--- src/rtl/ser_pkg.sv ---
//==============================================================================
// Module      : ser_pkg
// Description : Shared definitions for the PISO bit serializer: FSM state
//               encoding, frame-length derivation and counter-width helper.
// Revision    : 1.0 - initial release
//==============================================================================
`default_nettype none

package ser_pkg;

   // Two-state serializer FSM encoding.
   typedef enum logic {
      ST_IDLE  = 1'b0,
      ST_SHIFT = 1'b1
   } state_t;

   // Number of serial bits per frame: data bits plus an optional parity bit.
   function automatic int frame_len(input int width, input bit parity_en);
      return parity_en ? width + 1 : width;
   endfunction

   // Bits needed to hold a down-counter starting at len-1; never below 1.
   function automatic int cnt_width(input int len);
      return (len <= 2) ? 1 : $clog2(len);
   endfunction

endpackage

`default_nettype wire

--- src/rtl/piso_bit_serializer.sv ---
//==============================================================================
// Module      : piso_bit_serializer
// Description : Parallel-in / serial-out stage. Accepts a WIDTH-bit word over a
//               valid/ready handshake and emits it one bit per clock on dout,
//               with dout forced to 0 between frames. Back-to-back frames are
//               supported with no idle bubble.
//               Optional macro SER_PARITY_EN appends an even-parity bit
//               (XOR of the accepted word) after the data bits.
// Ports       : clk         - system clock (rising edge)
//               rst         - synchronous active-high reset
//               data_in     - parallel word, sampled on the handshake edge
//               load_valid  - upstream word available
//               load_ready  - serializer can accept a word (combinational)
//               dout        - serial data bit (registered)
//               dout_valid  - dout carries a frame bit (registered)
//               frame_done  - pulse on the final bit of a frame (registered)
// Revision    : 1.0 - initial release
//==============================================================================
`default_nettype none

module piso_bit_serializer
   import ser_pkg::*;
#(
   parameter int WIDTH     = 8,
   parameter bit MSB_FIRST = 1'b1
) (
   input  logic             clk,
   input  logic             rst,
   input  logic [WIDTH-1:0] data_in,
   input  logic             load_valid,
   output logic             load_ready,
   output logic             dout,
   output logic             dout_valid,
   output logic             frame_done
);

`ifdef SER_PARITY_EN
   localparam bit PARITY_EN = 1'b1;
`else
   localparam bit PARITY_EN = 1'b0;
`endif

   localparam int FRAME_LEN = frame_len(WIDTH, PARITY_EN);
   localparam int CNT_W     = cnt_width(FRAME_LEN);
   localparam logic [CNT_W-1:0] CNT_START = CNT_W'(FRAME_LEN - 1);
   localparam logic [CNT_W-1:0] CNT_ONE   = CNT_W'(1);
   localparam logic [CNT_W-1:0] CNT_ZERO  = '0;

   state_t            r_state;
   state_t            w_state_nxt;
   logic [WIDTH-1:0]  r_shift;
   logic [CNT_W-1:0]  r_cnt;
   logic              r_dout;
   logic              r_dout_valid;
   logic              r_frame_done;

   logic              w_cnt_zero;
   logic              w_load_ready;
   logic              w_accept;
   logic              w_advance;
   logic              w_load_first;
   logic [WIDTH-1:0]  w_load_rest;
   logic              w_shift_out;
   logic [WIDTH-1:0]  w_shift_nxt;
   logic              w_next_bit;

   assign w_cnt_zero = (r_cnt == CNT_ZERO);

   //---------------------------------------------------------------------------
   // Bit ordering. The first bit of a word goes straight from data_in to dout
   // on the handshake edge; the shift register keeps only the remaining bits.
   //---------------------------------------------------------------------------
   generate
      if (MSB_FIRST) begin : g_msb_first
         assign w_load_first = data_in[WIDTH-1];
         assign w_load_rest  = {data_in[WIDTH-2:0], 1'b0};
         assign w_shift_out  = r_shift[WIDTH-1];
         assign w_shift_nxt  = {r_shift[WIDTH-2:0], 1'b0};
      end else begin : g_lsb_first
         assign w_load_first = data_in[0];
         assign w_load_rest  = {1'b0, data_in[WIDTH-1:1]};
         assign w_shift_out  = r_shift[0];
         assign w_shift_nxt  = {1'b0, r_shift[WIDTH-1:1]};
      end
   endgenerate

`ifdef SER_PARITY_EN
   logic r_parity;

   // Counter at 1 means the bit about to be emitted is the frame's last one,
   // which is the parity bit when it is enabled.
   assign w_next_bit = (r_cnt == CNT_ONE) ? r_parity : w_shift_out;

   always_ff @(posedge clk) begin
      if (rst) begin
         r_parity <= 1'b0;
      end else if (w_accept) begin
         r_parity <= ^data_in;
      end
   end
`else
   assign w_next_bit = w_shift_out;
`endif

   //---------------------------------------------------------------------------
   // FSM: next-state and handshake decode.
   //---------------------------------------------------------------------------
   always_comb begin
      w_state_nxt  = r_state;
      w_load_ready = 1'b0;
      w_advance    = 1'b0;

      case (r_state)
         ST_IDLE: begin
            w_load_ready = 1'b1;
         end
         ST_SHIFT: begin
            // Ready again on the last bit so the next word follows seamlessly.
            w_load_ready = w_cnt_zero;
            w_advance    = !w_cnt_zero;
            if (w_cnt_zero) begin
               w_state_nxt = ST_IDLE;
            end
         end
         default: begin
            w_state_nxt = ST_IDLE;
         end
      endcase

      if (rst) begin
         w_load_ready = 1'b0;
      end

      w_accept = w_load_ready && load_valid;
      if (w_accept) begin
         w_state_nxt = ST_SHIFT;
      end
   end

   always_ff @(posedge clk) begin
      if (rst) begin
         r_state <= ST_IDLE;
      end else begin
         r_state <= w_state_nxt;
      end
   end

   //---------------------------------------------------------------------------
   // Datapath: shift register, bit counter and registered outputs.
   //---------------------------------------------------------------------------
   always_ff @(posedge clk) begin
      if (rst) begin
         r_shift      <= '0;
         r_cnt        <= CNT_ZERO;
         r_dout       <= 1'b0;
         r_dout_valid <= 1'b0;
         r_frame_done <= 1'b0;
      end else if (w_accept) begin
         r_shift      <= w_load_rest;
         r_cnt        <= CNT_START;
         r_dout       <= w_load_first;
         r_dout_valid <= 1'b1;
         r_frame_done <= 1'b0;
      end else if (w_advance) begin
         r_shift      <= w_shift_nxt;
         r_cnt        <= r_cnt - CNT_ONE;
         r_dout       <= w_next_bit;
         r_dout_valid <= 1'b1;
         r_frame_done <= (r_cnt == CNT_ONE);
      end else begin
         // No frame active: keep dout low so the downstream detector idles.
         r_dout       <= 1'b0;
         r_dout_valid <= 1'b0;
         r_frame_done <= 1'b0;
      end
   end

   assign load_ready = w_load_ready;
   assign dout       = r_dout;
   assign dout_valid = r_dout_valid;
   assign frame_done = r_frame_done;

endmodule

`default_nettype wire

--- config.mk ---
export PLATFORM = asap7
export DESIGN_NAME = piso_bit_serializer
export DESIGN_NICKNAME = d
export VERILOG_FILES = /design/src/rtl/ser_pkg.sv /design/src/rtl/piso_bit_serializer.sv
export SDC_FILE = /design/constraint.sdc
export NUM_CORES = 1
export LEC_CHECK = 0
export BUFFER_PORTS_ARGS = -buffer_cell BUFx3_ASAP7_75t_R
export CORE_MARGIN = 1
export CORE_UTILIZATION = 53
export CORNER = WC
export DETAILED_ROUTE_END_ITERATION = 8
export HOLD_SLACK_MARGIN = 12.0
export PLACE_DENSITY = 0.78
export SYNTH_ARGS = -nofsm -noshare
export SYNTH_HDL_FRONTEND = slang
export SYNTH_SLANG_ARGS = --single-unit
--- constraint.sdc ---
# times in ps, capacitances in fF
create_clock -name clk -period 340 [get_ports clk]
set_input_delay 85 -clock clk [delete_from_list [all_inputs] [get_ports clk]]
set_output_delay 85 -clock clk [all_outputs]
set_load 5 [all_outputs]
* Yosys cells after proc, flatten, opt, wreduce, memory -nomap -nowiden
Cells that the tools add are included.
Operators by class: $add $sub $neg 1, multipliers 0, div/mod/pow operators 0, order comparisons 0, equal/unequal tests 1, shifts and indexed selects 0, multiplexer cells 14, bitwise operators 2, reduce and logical (&&, ||, !) cells 5
Operators by type and width (number):
- $mux W8 | 2
- $mux W1 | 9
- $mux W3 | 2
- $eq A3 B1 Y1 const B | 1
- $logic_not A3 Y1 | 1
- $reduce_or A3 Y1 | 1
- $sub A3 B1 Y3 const B | 1
- $not A1 Y1 | 2
- $pmux W1 S2 | 1
- $reduce_bool A2 Y1 | 1
- $logic_and A1 B1 Y1 | 1
- $logic_not A1 Y1 | 1
Word-level totals: register bits after elaboration 14, latch bits 0, RAM bits 0, ROM bits 0, input bits 11, output and inout bits 4, logic and storage cells 29, memories 0

* Longest topological paths before layout
Gate-level depths: netlist (run 1).
depth in word-level cells 5, mapped depth 5, depth with buffers taken out 3

* Least setup slack after synthesis (run 1)
OpenSTA, ideal clock, no wires.
path kind reg-to-reg, start register r_state, end register r_shift[1], library setup time 26.8 ps, arrival 266.2 ps, data required time 313.2 ps, setup slack 46.9 ps, stages on the path, launching flop included 6, buffers on the path 2, clock period less this slack 293.1 ps, path through DFFHQNx1 > BUFx6f > AO31x2 > AND2x4 > OA211x2 > BUFx6f
On the way: longest elaborated chain between the ends 5, elaborated cells between the ends (all ways) 7, classes of those cells mux: 4; bitwise: 1; reduce/logical: 2
Ends and longest elaborated chain:
- from (decl) | RTL line piso_bit_serializer.sv:49 | state_t r_state;
- from (signal assigned) | RTL line piso_bit_serializer.sv:144 | r_state <= w_state_nxt;
- $not A1 Y1 | RTL line piso_bit_serializer.sv:113 | case (r_state)
- $pmux W1 S2 * | RTL line piso_bit_serializer.sv:113
- $mux W1 * | RTL line piso_bit_serializer.sv:130 | if (rst) begin
- named net load_ready | RTL line piso_bit_serializer.sv:31 | output logic load_ready,
- $logic_and A1 B1 Y1 * | RTL line piso_bit_serializer.sv:134 | w_accept = w_load_ready && load_valid;
- $mux W8 or $reduce_bool A2 Y1 (tied branches)
- to (signal assigned) | RTL line piso_bit_serializer.sv:159 | r_shift <= w_load_rest;
- to (signal assigned) | RTL line piso_bit_serializer.sv:165 | r_shift <= w_shift_nxt;
- to (decl) | RTL line piso_bit_serializer.sv:51 | logic [WIDTH-1:0] r_shift;
The timed path passes the listed nets; every way through them passes the cells marked *. A chain may end at the register's enable or synchronous reset.

* Worst setup path after layout (run 1)
start register r_state, end output load_ready
On the way: longest elaborated chain between the ends 3
Ends and longest elaborated chain (RTL line):
- $not A1 Y1 | piso_bit_serializer.sv:113
- $pmux W1 S2 * | piso_bit_serializer.sv:113
- $mux W1 * | piso_bit_serializer.sv:130
- to (decl) | piso_bit_serializer.sv:31
Every way passes the cells marked *; elsewhere a longest branch is shown, timed or not.

==> impl_metrics.toml, run 1 <==
[cells_and_area]
antenna_cells = 0
drive_gt1_frac = 0.494
syn_to_final_growth_pct = 25.0
stdcell_area_sq_um = 11.8
nets = 95

[pwr]
p_int_mw = 0.0599
leakagePower_nw = 118
power_density_mw_per_mm2 = 7110
swShare = 0.281
p_sw_mw = 0.0235
pwr-share-comb = 0.253
p_total_mw = 0.0836
sequentialPowerShare = 0.497
irDropWorstVdd_mv = 2.21
pwr-share-clk = 0.250

[timing]
max_slew_margin = 0.666
fin_crit_ps = 340
whs_ps = 66.8
min_period_over_period = 1.00
worst_slack_ps = -0.258
slew_violations = 0
rsz0062_at_grt = "yes"
fmax_ghz = 2.94
fin_setup_tns_ps = -0.258
setup_viol_count_final = 1
hold_viol_final = 0
clock_skew_ps = 3.93
tightest_slew_ps = 107

[cts]
cts_tree = "done"
cts_inserted_buffers = 3
clockBufferDepth = 2
cts.clk_slew.worst_paths_ps = 37
cts_root_buf = "BUFx2"
clk_latency_ps = 62
cts_hold_buf = 0
cts.sinks = 13
h-tree-depth = 1

[worst_setup_path]
end_kind = "output pin"
arrival_ps = 255
startpoint_type = "flip-flop"
r2r_end = "r_shift[3]$_SDFFE_PP0P_"
worstSetupPathType = "reg -> out"
worstSetupStartpoint = "r_state$_SDFF_PP0_"
rrSetupSlack_ps = 31
r2r_cells = 5
worstReg2RegStart = "r_cnt[2]$_SDFFE_PP0P_"
path_max_fanout = 2
cp_data_required_time_ps = 255
crit_path_end = "load_ready"

[global_routing]
grt_max_degree = 18
grt_pass1_vias = 657
grt_most_used_layer = "M2"
use_m4 = 0.0316
gr-usage-all-layers = 0.0589
grt_pass1_wl_microns = 260
overflow = 0
use_m3 = 0.104
use_m2 = 0.119

[logic_synthesis]
synth_fp_nets = 74
syn_inst = 63
ys_ff_latch = 13
ys.warnings.count = 1
synth_area_sq_um = 9.40
synth_area_per_cell_sq_um = 0.149
ys_types = 21
yosysSeqAreaShare = 0.403

[routing]
wl_microns = 148
avgViaCountPerCell = 5.64
drc_errors = 0
drtIter0Drc = 9
drtAntennaViolNets = 0
wl_per_cell_microns = 1.31
dr.pass1.iters = 2
num_vias = 637

[floorplan]
die_y_microns = 6.21
core_sq_um = 16.8
initial_core_util = 0.558
rows = 15
num_io_pins = 15
die_w_microns = 6.21
dieArea_sq_um = 38.6

[placed_design]
place_area_sq_um = 11.1
numPortBuffers = 14
hpwl_microns = 103
place_congestion = 0.477

[run_status]
violations = "negative setup slack"
status = "finished with violations"

[flow_run]
cap_violations = 0

[worst_hold_path]
hold_path.class = "in -> reg"
## metrics by stage
step | utilization | instances | worst slack, ps
detailed placement | 0.658 | 105 | 35.2
global placement | 0.658 | 105 | 38.6
CTS | 0.697 | 113 | -1.14
finish | 0.698 | 113 | -0.258
floorplan | - | 63 | 46.9
global route | 0.698 | 113 | -8.77
## timing repair
| item | in CTS | in global routing |
|---|---|---|
| endpoints found under the hold margin | 0 | 0 |
| setup buffers | 4 | 0 |
| resized for setup | 3 | 1 |
| pin swaps | 0 | 1 |
| endpoints found under the setup margin | 2 | 2 |
## power groups by stage
stage / logic [mW] / registers, mW / clock network, mW
floorplan: 0.0159 / 0.0433 / 0
global placement: 0.0191 / 0.0433 / 0
detailed placement: 0.0191 / 0.0433 / 0
CTS: 0.0212 / 0.0415 / 0.0211
global route: 0.0222 / 0.0416 / 0.0225
finish: 0.0212 / 0.0415 / 0.0209
## registers in the layout, indices dropped and copies added, names as in the netlist
signal,flops
dout,1
frame_done,1
r_cnt,3
r_shift,7
r_state,1
## per-layer routing
| layer | part of all wire | vias up | routed length (microns) |
|---|---|---|---|
| M7 | 0 | - | 0 |
| M6 | 0 | 0 | 0 |
| M5 | 0.054 | 0 | 8 |
| M4 | 0.095 | 16 | 14 |
| M3 | 0.45 | 28 | 67 |
| M2 | 0.39 | 333 | 57 |
| M1 | - | 260 | - |
## worst max-delay path: stages, from the launching register on
cell and delay, ps:
DFFHQNx1 89, AO31x2 46, AND2x4 30, BUFx6f 27
## cells in the final DEF (no fill, tap or decap), types with 2 or more instances in the layout
cell type	n
BUFx3	14
DFFHQNx1	13
BUFx2	11
OA211x2	8
AOI211x1	7
NAND2x1	7
INVx1	6
AND3x1	2
OA21x2	2
NOR2x1	2
## cells by family after synthesis
family                    share of synthesized area
buffers and inverters                         0.109
AOI/OAI and AO/OA                             0.322
xor gates and xnor gates                     0.0171
and+or+nand+nor                               0.149
DFF                                           0.403
## synth_stat cells
cell | instances | area share
BUFx6f | 3 | 0.047
AOI211x1 | 7 | 0.13
AO31x2 | 1 | 0.025
AOI21x1 | 1 | 0.012
XNOR2x2 | 1 | 0.017
AND2x2 | 1 | 0.0093
OAI21x1 | 1 | 0.012
NOR2x1 | 2 | 0.019
OR3x1 | 1 | 0.0093
OA21x2 | 2 | 0.022
AND5x1 | 1 | 0.012
NAND2x1 | 7 | 0.065
OA211x2 | 8 | 0.099
BUFx4f | 1 | 0.012
AND2x4 | 1 | 0.016
INVx1 | 7 | 0.033
DFFHQNx1 | 13 | 0.40
BUFx2 | 1 | 0.0078
BUFx3 | 1 | 0.0093
AOI221x1 | 1 | 0.022
AND3x1 | 2 | 0.019
## worst min-delay path by stage
stage	startpoint	cells after the start	end	slack, ps
after global placement	r_shift[4]$_SDFFE_PP0P_	1	r_shift[5]$_SDFFE_PP0P_	83
after global routing	data_in[0]	2	r_shift[1]$_SDFFE_PP0P_	62
after detailed placement	r_shift[5]$_SDFFE_PP0P_	1	r_shift[6]$_SDFFE_PP0P_	84
after CTS	data_in[0]	2	r_shift[1]$_SDFFE_PP0P_	66
final	data_in[0]	2	r_shift[1]$_SDFFE_PP0P_	67
after floorplan	r_shift[2]$_SDFFE_PP0P_	1	r_shift[3]$_SDFFE_PP0P_	81
## cell type report
type	count	area (sq um)
tap	30	0.875
timing repair buffer	22	1.88
sequential	13	3.79
clock buffer	4	0.292
multi-input combinational	37	4.59
inverter	7	0.321
fill	88	5.09
Note: power is estimated with default switching activity, not from simulation.
==> inputs of run 2 (changes only) <==
--- a/config.mk
+++ b/config.mk
@@ -6,12 +6,11 @@
 export NUM_CORES = 1
 export LEC_CHECK = 0
 export BUFFER_PORTS_ARGS = -buffer_cell BUFx3_ASAP7_75t_R
-export CORE_MARGIN = 1
 export CORE_UTILIZATION = 53
 export CORNER = WC
 export DETAILED_ROUTE_END_ITERATION = 8
 export HOLD_SLACK_MARGIN = 12.0
-export PLACE_DENSITY = 0.78
+export PLACE_DENSITY_LB_ADDON = 0.1
 export SYNTH_ARGS = -nofsm -noshare
 export SYNTH_HDL_FRONTEND = slang
 export SYNTH_SLANG_ARGS = --single-unit
==> constraint.sdc (replaced) <==
# times in ps, capacitances in fF
create_clock -name clk -period 315 [get_ports clk]
set_input_delay 78.75 -clock clk [delete_from_list [all_inputs] [get_ports clk]]
set_output_delay 78.75 -clock clk [all_outputs]
set_load 5 [all_outputs]
==> impl_metrics.toml, run 2 (synthesized netlist as in run 1, its figures left out) <==
[cells_and_area]
antenna_cells = 0
regMostFlops = "r_shift"
drive_gt1_frac = 0.506
layout_commonest_cell = "BUFx3"
largest_reg_flops = 7
final_cell_mix = "BUFx3, DFFHQNx1, BUFx2"
final_cells = 115
nets = 97
stdcell_area_sq_um = 12.0
syn_to_final_growth_pct = 27.4
largest_registers = "r_shift (7), r_cnt (3)"

[timing]
max_slew_margin = 0.662
rsz0062_at_grt = "yes"
fmax_ghz = 2.97
min_period_over_period = 1.07
tightest_slew_ps = 108
clock_skew_ps = 3.81
hold_viol_final = 0
whs_ps = 60.6
setup_viol_count_final = 1
worst_slack_ps = -21.8
fin_crit_ps = 337
slew_violations = 0

[worst_setup_path]
arrival_ps = 258
path_max_fanout = 2
end_kind = "output pin"
critPathBufInv = 1
crit_chain = "AO31x2 > AND2x4 > BUFx6f"
cp_data_required_time_ps = 236
startpoint_type = "flip-flop"
worstSetupPathType = "reg -> out"
cpMaxStageDelayCell = "DFFHQNx1"
cpPeakStageDelay_ps = 92
cpLargestDelayFamily = "flip-flops"

[cts]
clockBufferDepth = 2
clk_latency_ps = 61
cts_root_buf = "BUFx2"
cts_inserted_buffers = 3
cts.clk_slew.worst_paths_ps = 37
cts.sinks = 13
cts_tree = "done"
h-tree-depth = 1

[routing]
drtAntennaViolNets = 0
wl_per_cell_microns = 1.39
dr.pass1.iters = 2
drc_errors = 0
avgViaCountPerCell = 5.53
wl_microns = 160
drtIter0Drc = 3
num_vias = 636

[flow_run]
cap_violations = 0

[pwr]
power_density_mw_per_mm2 = 7620
p_total_mw = 0.0913
irDropWorstVdd_mv = 2.01
leakagePower_nw = 123

[floorplan]
die_y_microns = 6.21
initial_core_util = 0.558
rows = 15
core_sq_um = 16.8
num_io_pins = 15
die_w_microns = 6.21
dieArea_sq_um = 38.6

[global_routing]
grt_max_degree = 18
grt_pass1_vias = 632
grt_pass1_wl_microns = 270
gr-usage-all-layers = 0.0601
overflow = 0

[placed_design]
numPortBuffers = 14
hpwl_microns = 115
place_congestion = 0.491
place_area_sq_um = 11.2
placed_cells_incl_taps = 106

[run_status]
violations = "negative setup slack"
status = "finished with violations"

[worst_hold_path]
hold_path.class = "in -> reg"
-- run 2: cell types whose count changed in the layout (fill, tap and decap cells not counted) --
| cell | previous run | this run |
|---|---|---|
| BUFx6f | 1 | 2 |
| BUFx2 | 11 | 12 |
| INVx3 | 0 | 1 |
| INVx2 | 1 | 0 |
-- run 2: power by group --
| part | total [mW] | internal (mW) | switching (mW) |
|---|---|---|---|
| combinational | 0.0239 | 0.0126 | 0.0112 |
| sequential | 0.0448 | 0.0427 | 0.00207 |
| clock | 0.0226 | 0.0100 | 0.0126 |
| total | 0.0913 | 0.0654 | 0.0258 |
-- run 2: what timing repair did --
item	CTS	global route
setup buffers	4	1
hold buffers	0	0
endpoints found under the setup margin	2	2
resized for setup	7	0
-- run 2: final cells by class --
class,count,area [sq um]
well taps,30,0.875
repair buffers,24,2.10
multi-input cells,37,4.59
clock buffers,4,0.292
fillers,97,4.86
flip-flops and latches,13,3.79
inverters,7,0.335
-- run 2: worst paths after layout --
check	startpoint	to	slack [ps]	cells after the start
max	r_state$_SDFF_PP0_	load_ready	-22	3
min	data_in[0]	r_shift[1]$_SDFFE_PP0P_	61	2
max reg2reg	r_cnt[0]$_SDFFE_PP0P_	r_state$_SDFF_PP0_	9	4
min reg2reg	r_shift[2]$_SDFFE_PP0P_	r_shift[3]$_SDFFE_PP0P_	82	1
-- run 2: metal layers --
metal / vias to the layer above / routed length, microns / global-route usage
M1: 264 / - / -
M2: 332 / 60 / 0.117
M3: 29 / 77 / 0.114
M4: 11 / 14 / 0.0316
M5: 0 / 7 / 0.0336
M6: 0 / 0 / 0
M7: - / 0 / 0
-- run 2: metrics by stage --
| stage | worst slack (ps) | setup TNS [ps] | util |
|---|---|---|---|
| 2_1_floorplan | 21.9 | 0 | - |
| 3_3_place_gp | 30.1 | 0 | 0.663 |
| 3_5_place_dp | 25.6 | 0 | 0.663 |
| 4_1_cts | -23.3 | -23.3 | 0.707 |
| 5_1_grt | -31.5 | -38.8 | 0.712 |
| 6_report | -21.8 | -21.8 | 0.712 |
==> inputs of run 3 (changes only) <==
--- a/config.mk
+++ b/config.mk
@@ -5,7 +5,9 @@
 export SDC_FILE = /design/constraint.sdc
 export NUM_CORES = 1
 export LEC_CHECK = 0
+export ABC_AREA = 1
 export BUFFER_PORTS_ARGS = -buffer_cell BUFx3_ASAP7_75t_R
+export CORE_MARGIN = 1
 export CORE_UTILIZATION = 53
 export CORNER = WC
 export DETAILED_ROUTE_END_ITERATION = 8
==> impl_metrics.toml, run 3 <==
[worst_setup_path]
startpoint_type = "flip-flop"
cp_data_required_time_ps = 236
end_kind = "output pin"
path_max_fanout = 2
worstSetupPathType = "reg -> out"
arrival_ps = 270

[placed_design]
placed_cells_incl_taps = 124
dp_slack_ps = 15.0
numPortBuffers = 14
hpwl_microns = 115
place_congestion = 0.469
place_area_sq_um = 11.9

[cts]
cts.clk_slew.worst_paths_ps = 38
clockBufferDepth = 2
cts_root_buf = "BUFx2"
cts_hold_buf = 0
cts.sinks = 13
cts_tree = "done"
clk_latency_ps = 62
h-tree-depth = 1
cts_inserted_buffers = 3

[logic_synthesis]
ys_top_cells_by_area = "DFFHQNx1, AOI21x1, NAND2x1"
syn_inst = 77
netlist_top_cells_count = "AOI21x1, DFFHQNx1, INVx1, NAND2x1, NOR2x1"
yosys.area.top_type = "DFFHQNx1"
synth_fp_nets = 88
synthArstFlopShare = 0
yosysSeqAreaShare = 0.386
yosysMostFrequentCell = "AOI21x1"
synth_area_per_cell_sq_um = 0.127
synth_area_sq_um = 9.81
synth_top_cell_area_share = 0.386
ys.warnings.count = 1
ys_ff_latch = 13
ys_types = 19
synth-main-ff-cell = "DFFHQNx1"

[floorplan]
rows = 15
initial_core_util = 0.568
num_io_pins = 15
dieArea_sq_um = 39.7
core_sq_um = 17.3
die_y_microns = 6.30
die_w_microns = 6.30

[pwr]
p_total_mw = 0.0899
swShare = 0.290
irDropWorstVdd_mv = 2.12
leakagePower_nw = 166
pwr-share-comb = 0.271
power_density_mw_per_mm2 = 6760
sequentialPowerShare = 0.477
p_sw_mw = 0.0260
p_int_mw = 0.0636
pwr-share-clk = 0.252

[timing]
rsz0062_at_grt = "yes"
min_period_over_period = 1.11
fin_crit_ps = 349
hold_viol_final = 0
worst_slack_ps = -33.9
max_slew_margin = 0.779
clock_skew_ps = 4.85
fmax_ghz = 2.87
tightest_slew_ps = 70.9
setup_viol_count_final = 12
slew_violations = 0

[cells_and_area]
stdcell_area_sq_um = 13.3
drive_gt1_frac = 0.402
layout_commonest_cell = "BUFx3"
final_cells = 137
final_cell_mix = "BUFx3, AOI21x1, BUFx2"
nets = 119
regMostFlops = "r_shift"
syn_to_final_growth_pct = 35.5
antenna_cells = 0
largest_reg_flops = 7
largest_registers = "r_shift (7), r_cnt (3)"

[routing]
avgViaCountPerCell = 5.20
num_vias = 712
drc_errors = 0
drtIter0Drc = 3
wl_microns = 165
drtAntennaViolNets = 0
wl_per_cell_microns = 1.20
dr.pass1.iters = 2

[global_routing]
gr-usage-all-layers = 0.0537
overflow = 0
grt_max_degree = 10
grt_pass1_vias = 686
grt_pass1_wl_microns = 273

[run_status]
status = "finished with violations"
violations = "negative setup slack"

[worst_hold_path]
hold_path.class = "in -> reg"

[flow_run]
cap_violations = 0
## run 3: changes by cell type after synthesis, moves of 2 or more
cell	change
AOI21x1	+13
OA211x2	-8
AOI211x1	-6
INVx1	+6
NOR2x1	+5
NAND2x1	+3
OA21x2	+3
AND3x1	-2
BUFx6f	-2
## run 3: per-layer routing
layer	vias up	track usage	routed length, microns
M7	-	0	0
M6	0	0	0
M5	0	0.0306	7
M4	15	0.0216	13
M3	38	0.0962	73
M2	358	0.116	71
M1	301	-	-
## run 3: timing repair
action                                 in CTS  in global routing
pin swaps                                   2                  5
setup buffers                               5                  4
endpoints found under the hold margin       0                  0
cloned                                      0                  1
setup endpoints to repair                   1                 13
gates resized for setup                     8                  6
## run 3: worst paths after layout
check                                             start                 endpoint  slack [ps]  depth (start not counted)
worst max-delay path              r_cnt[1]$_SDFFE_PP0P_               load_ready         -34                          4
worst min-delay path                                rst  r_shift[6]$_SDFFE_PP0P_          35                          2
worst max register to register    r_cnt[1]$_SDFFE_PP0P_  r_shift[6]$_SDFFE_PP0P_         -25                          8
worst min register to register  r_shift[7]$_SDFFE_PP0P_          dout$_SDFF_PP0_         100                          2
## run 3: cell type report
| type | count | area [sq um] |
|---|---|---|
| multi-input combinational | 46 | 4.87 |
| sequential | 13 | 3.79 |
| fill | 91 | 3.98 |
| inverter | 14 | 0.642 |
| clock buffer | 4 | 0.292 |
| tap | 30 | 0.875 |
| timing repair buffer | 30 | 2.83 |
## run 3: power by group through the flow
stage               combinational, mW  clock [mW]  sequential, mW
floorplan                      0.0151           0          0.0449
global placement               0.0195           0          0.0444
detailed placement             0.0196           0          0.0445
CTS                            0.0219      0.0227          0.0429
global route                   0.0253      0.0242          0.0430
finish                         0.0244      0.0226          0.0429
## run 3: worst max-delay path: stages (launching register included)
cell and delay [ps]:
DFFHQNx1 90, NAND2x1 34, OAI21x1 24, AND2x4 32
BUFx6f 28
## run 3: kinds of logic (layout without fill, tap and decap cells)
logic type / count (synthesis) / in the layout / share of synthesized area
AO/OA/AOI/OAI: 23 / 23 / 0.269
AND/OR/NAND/NOR: 23 / 23 / 0.221
buffers and inverters: 18 / 48 / 0.123
flip-flops: 13 / 13 / 0.386
## run 3: metrics by stage
| stage | utilization | setup TNS [ps] | hold WS, ps |
|---|---|---|---|
| 3_5_place_dp | 0.690 | 0 | 101 |
| 5_1_grt | 0.770 | -381 | 32.4 |
| 4_1_cts | 0.740 | -38.0 | 34.5 |
| 3_3_place_gp | 0.690 | 0 | 102 |
| 6_report | 0.770 | -232 | 34.6 |
| 2_1_floorplan | - | -0.193 | 91.4 |
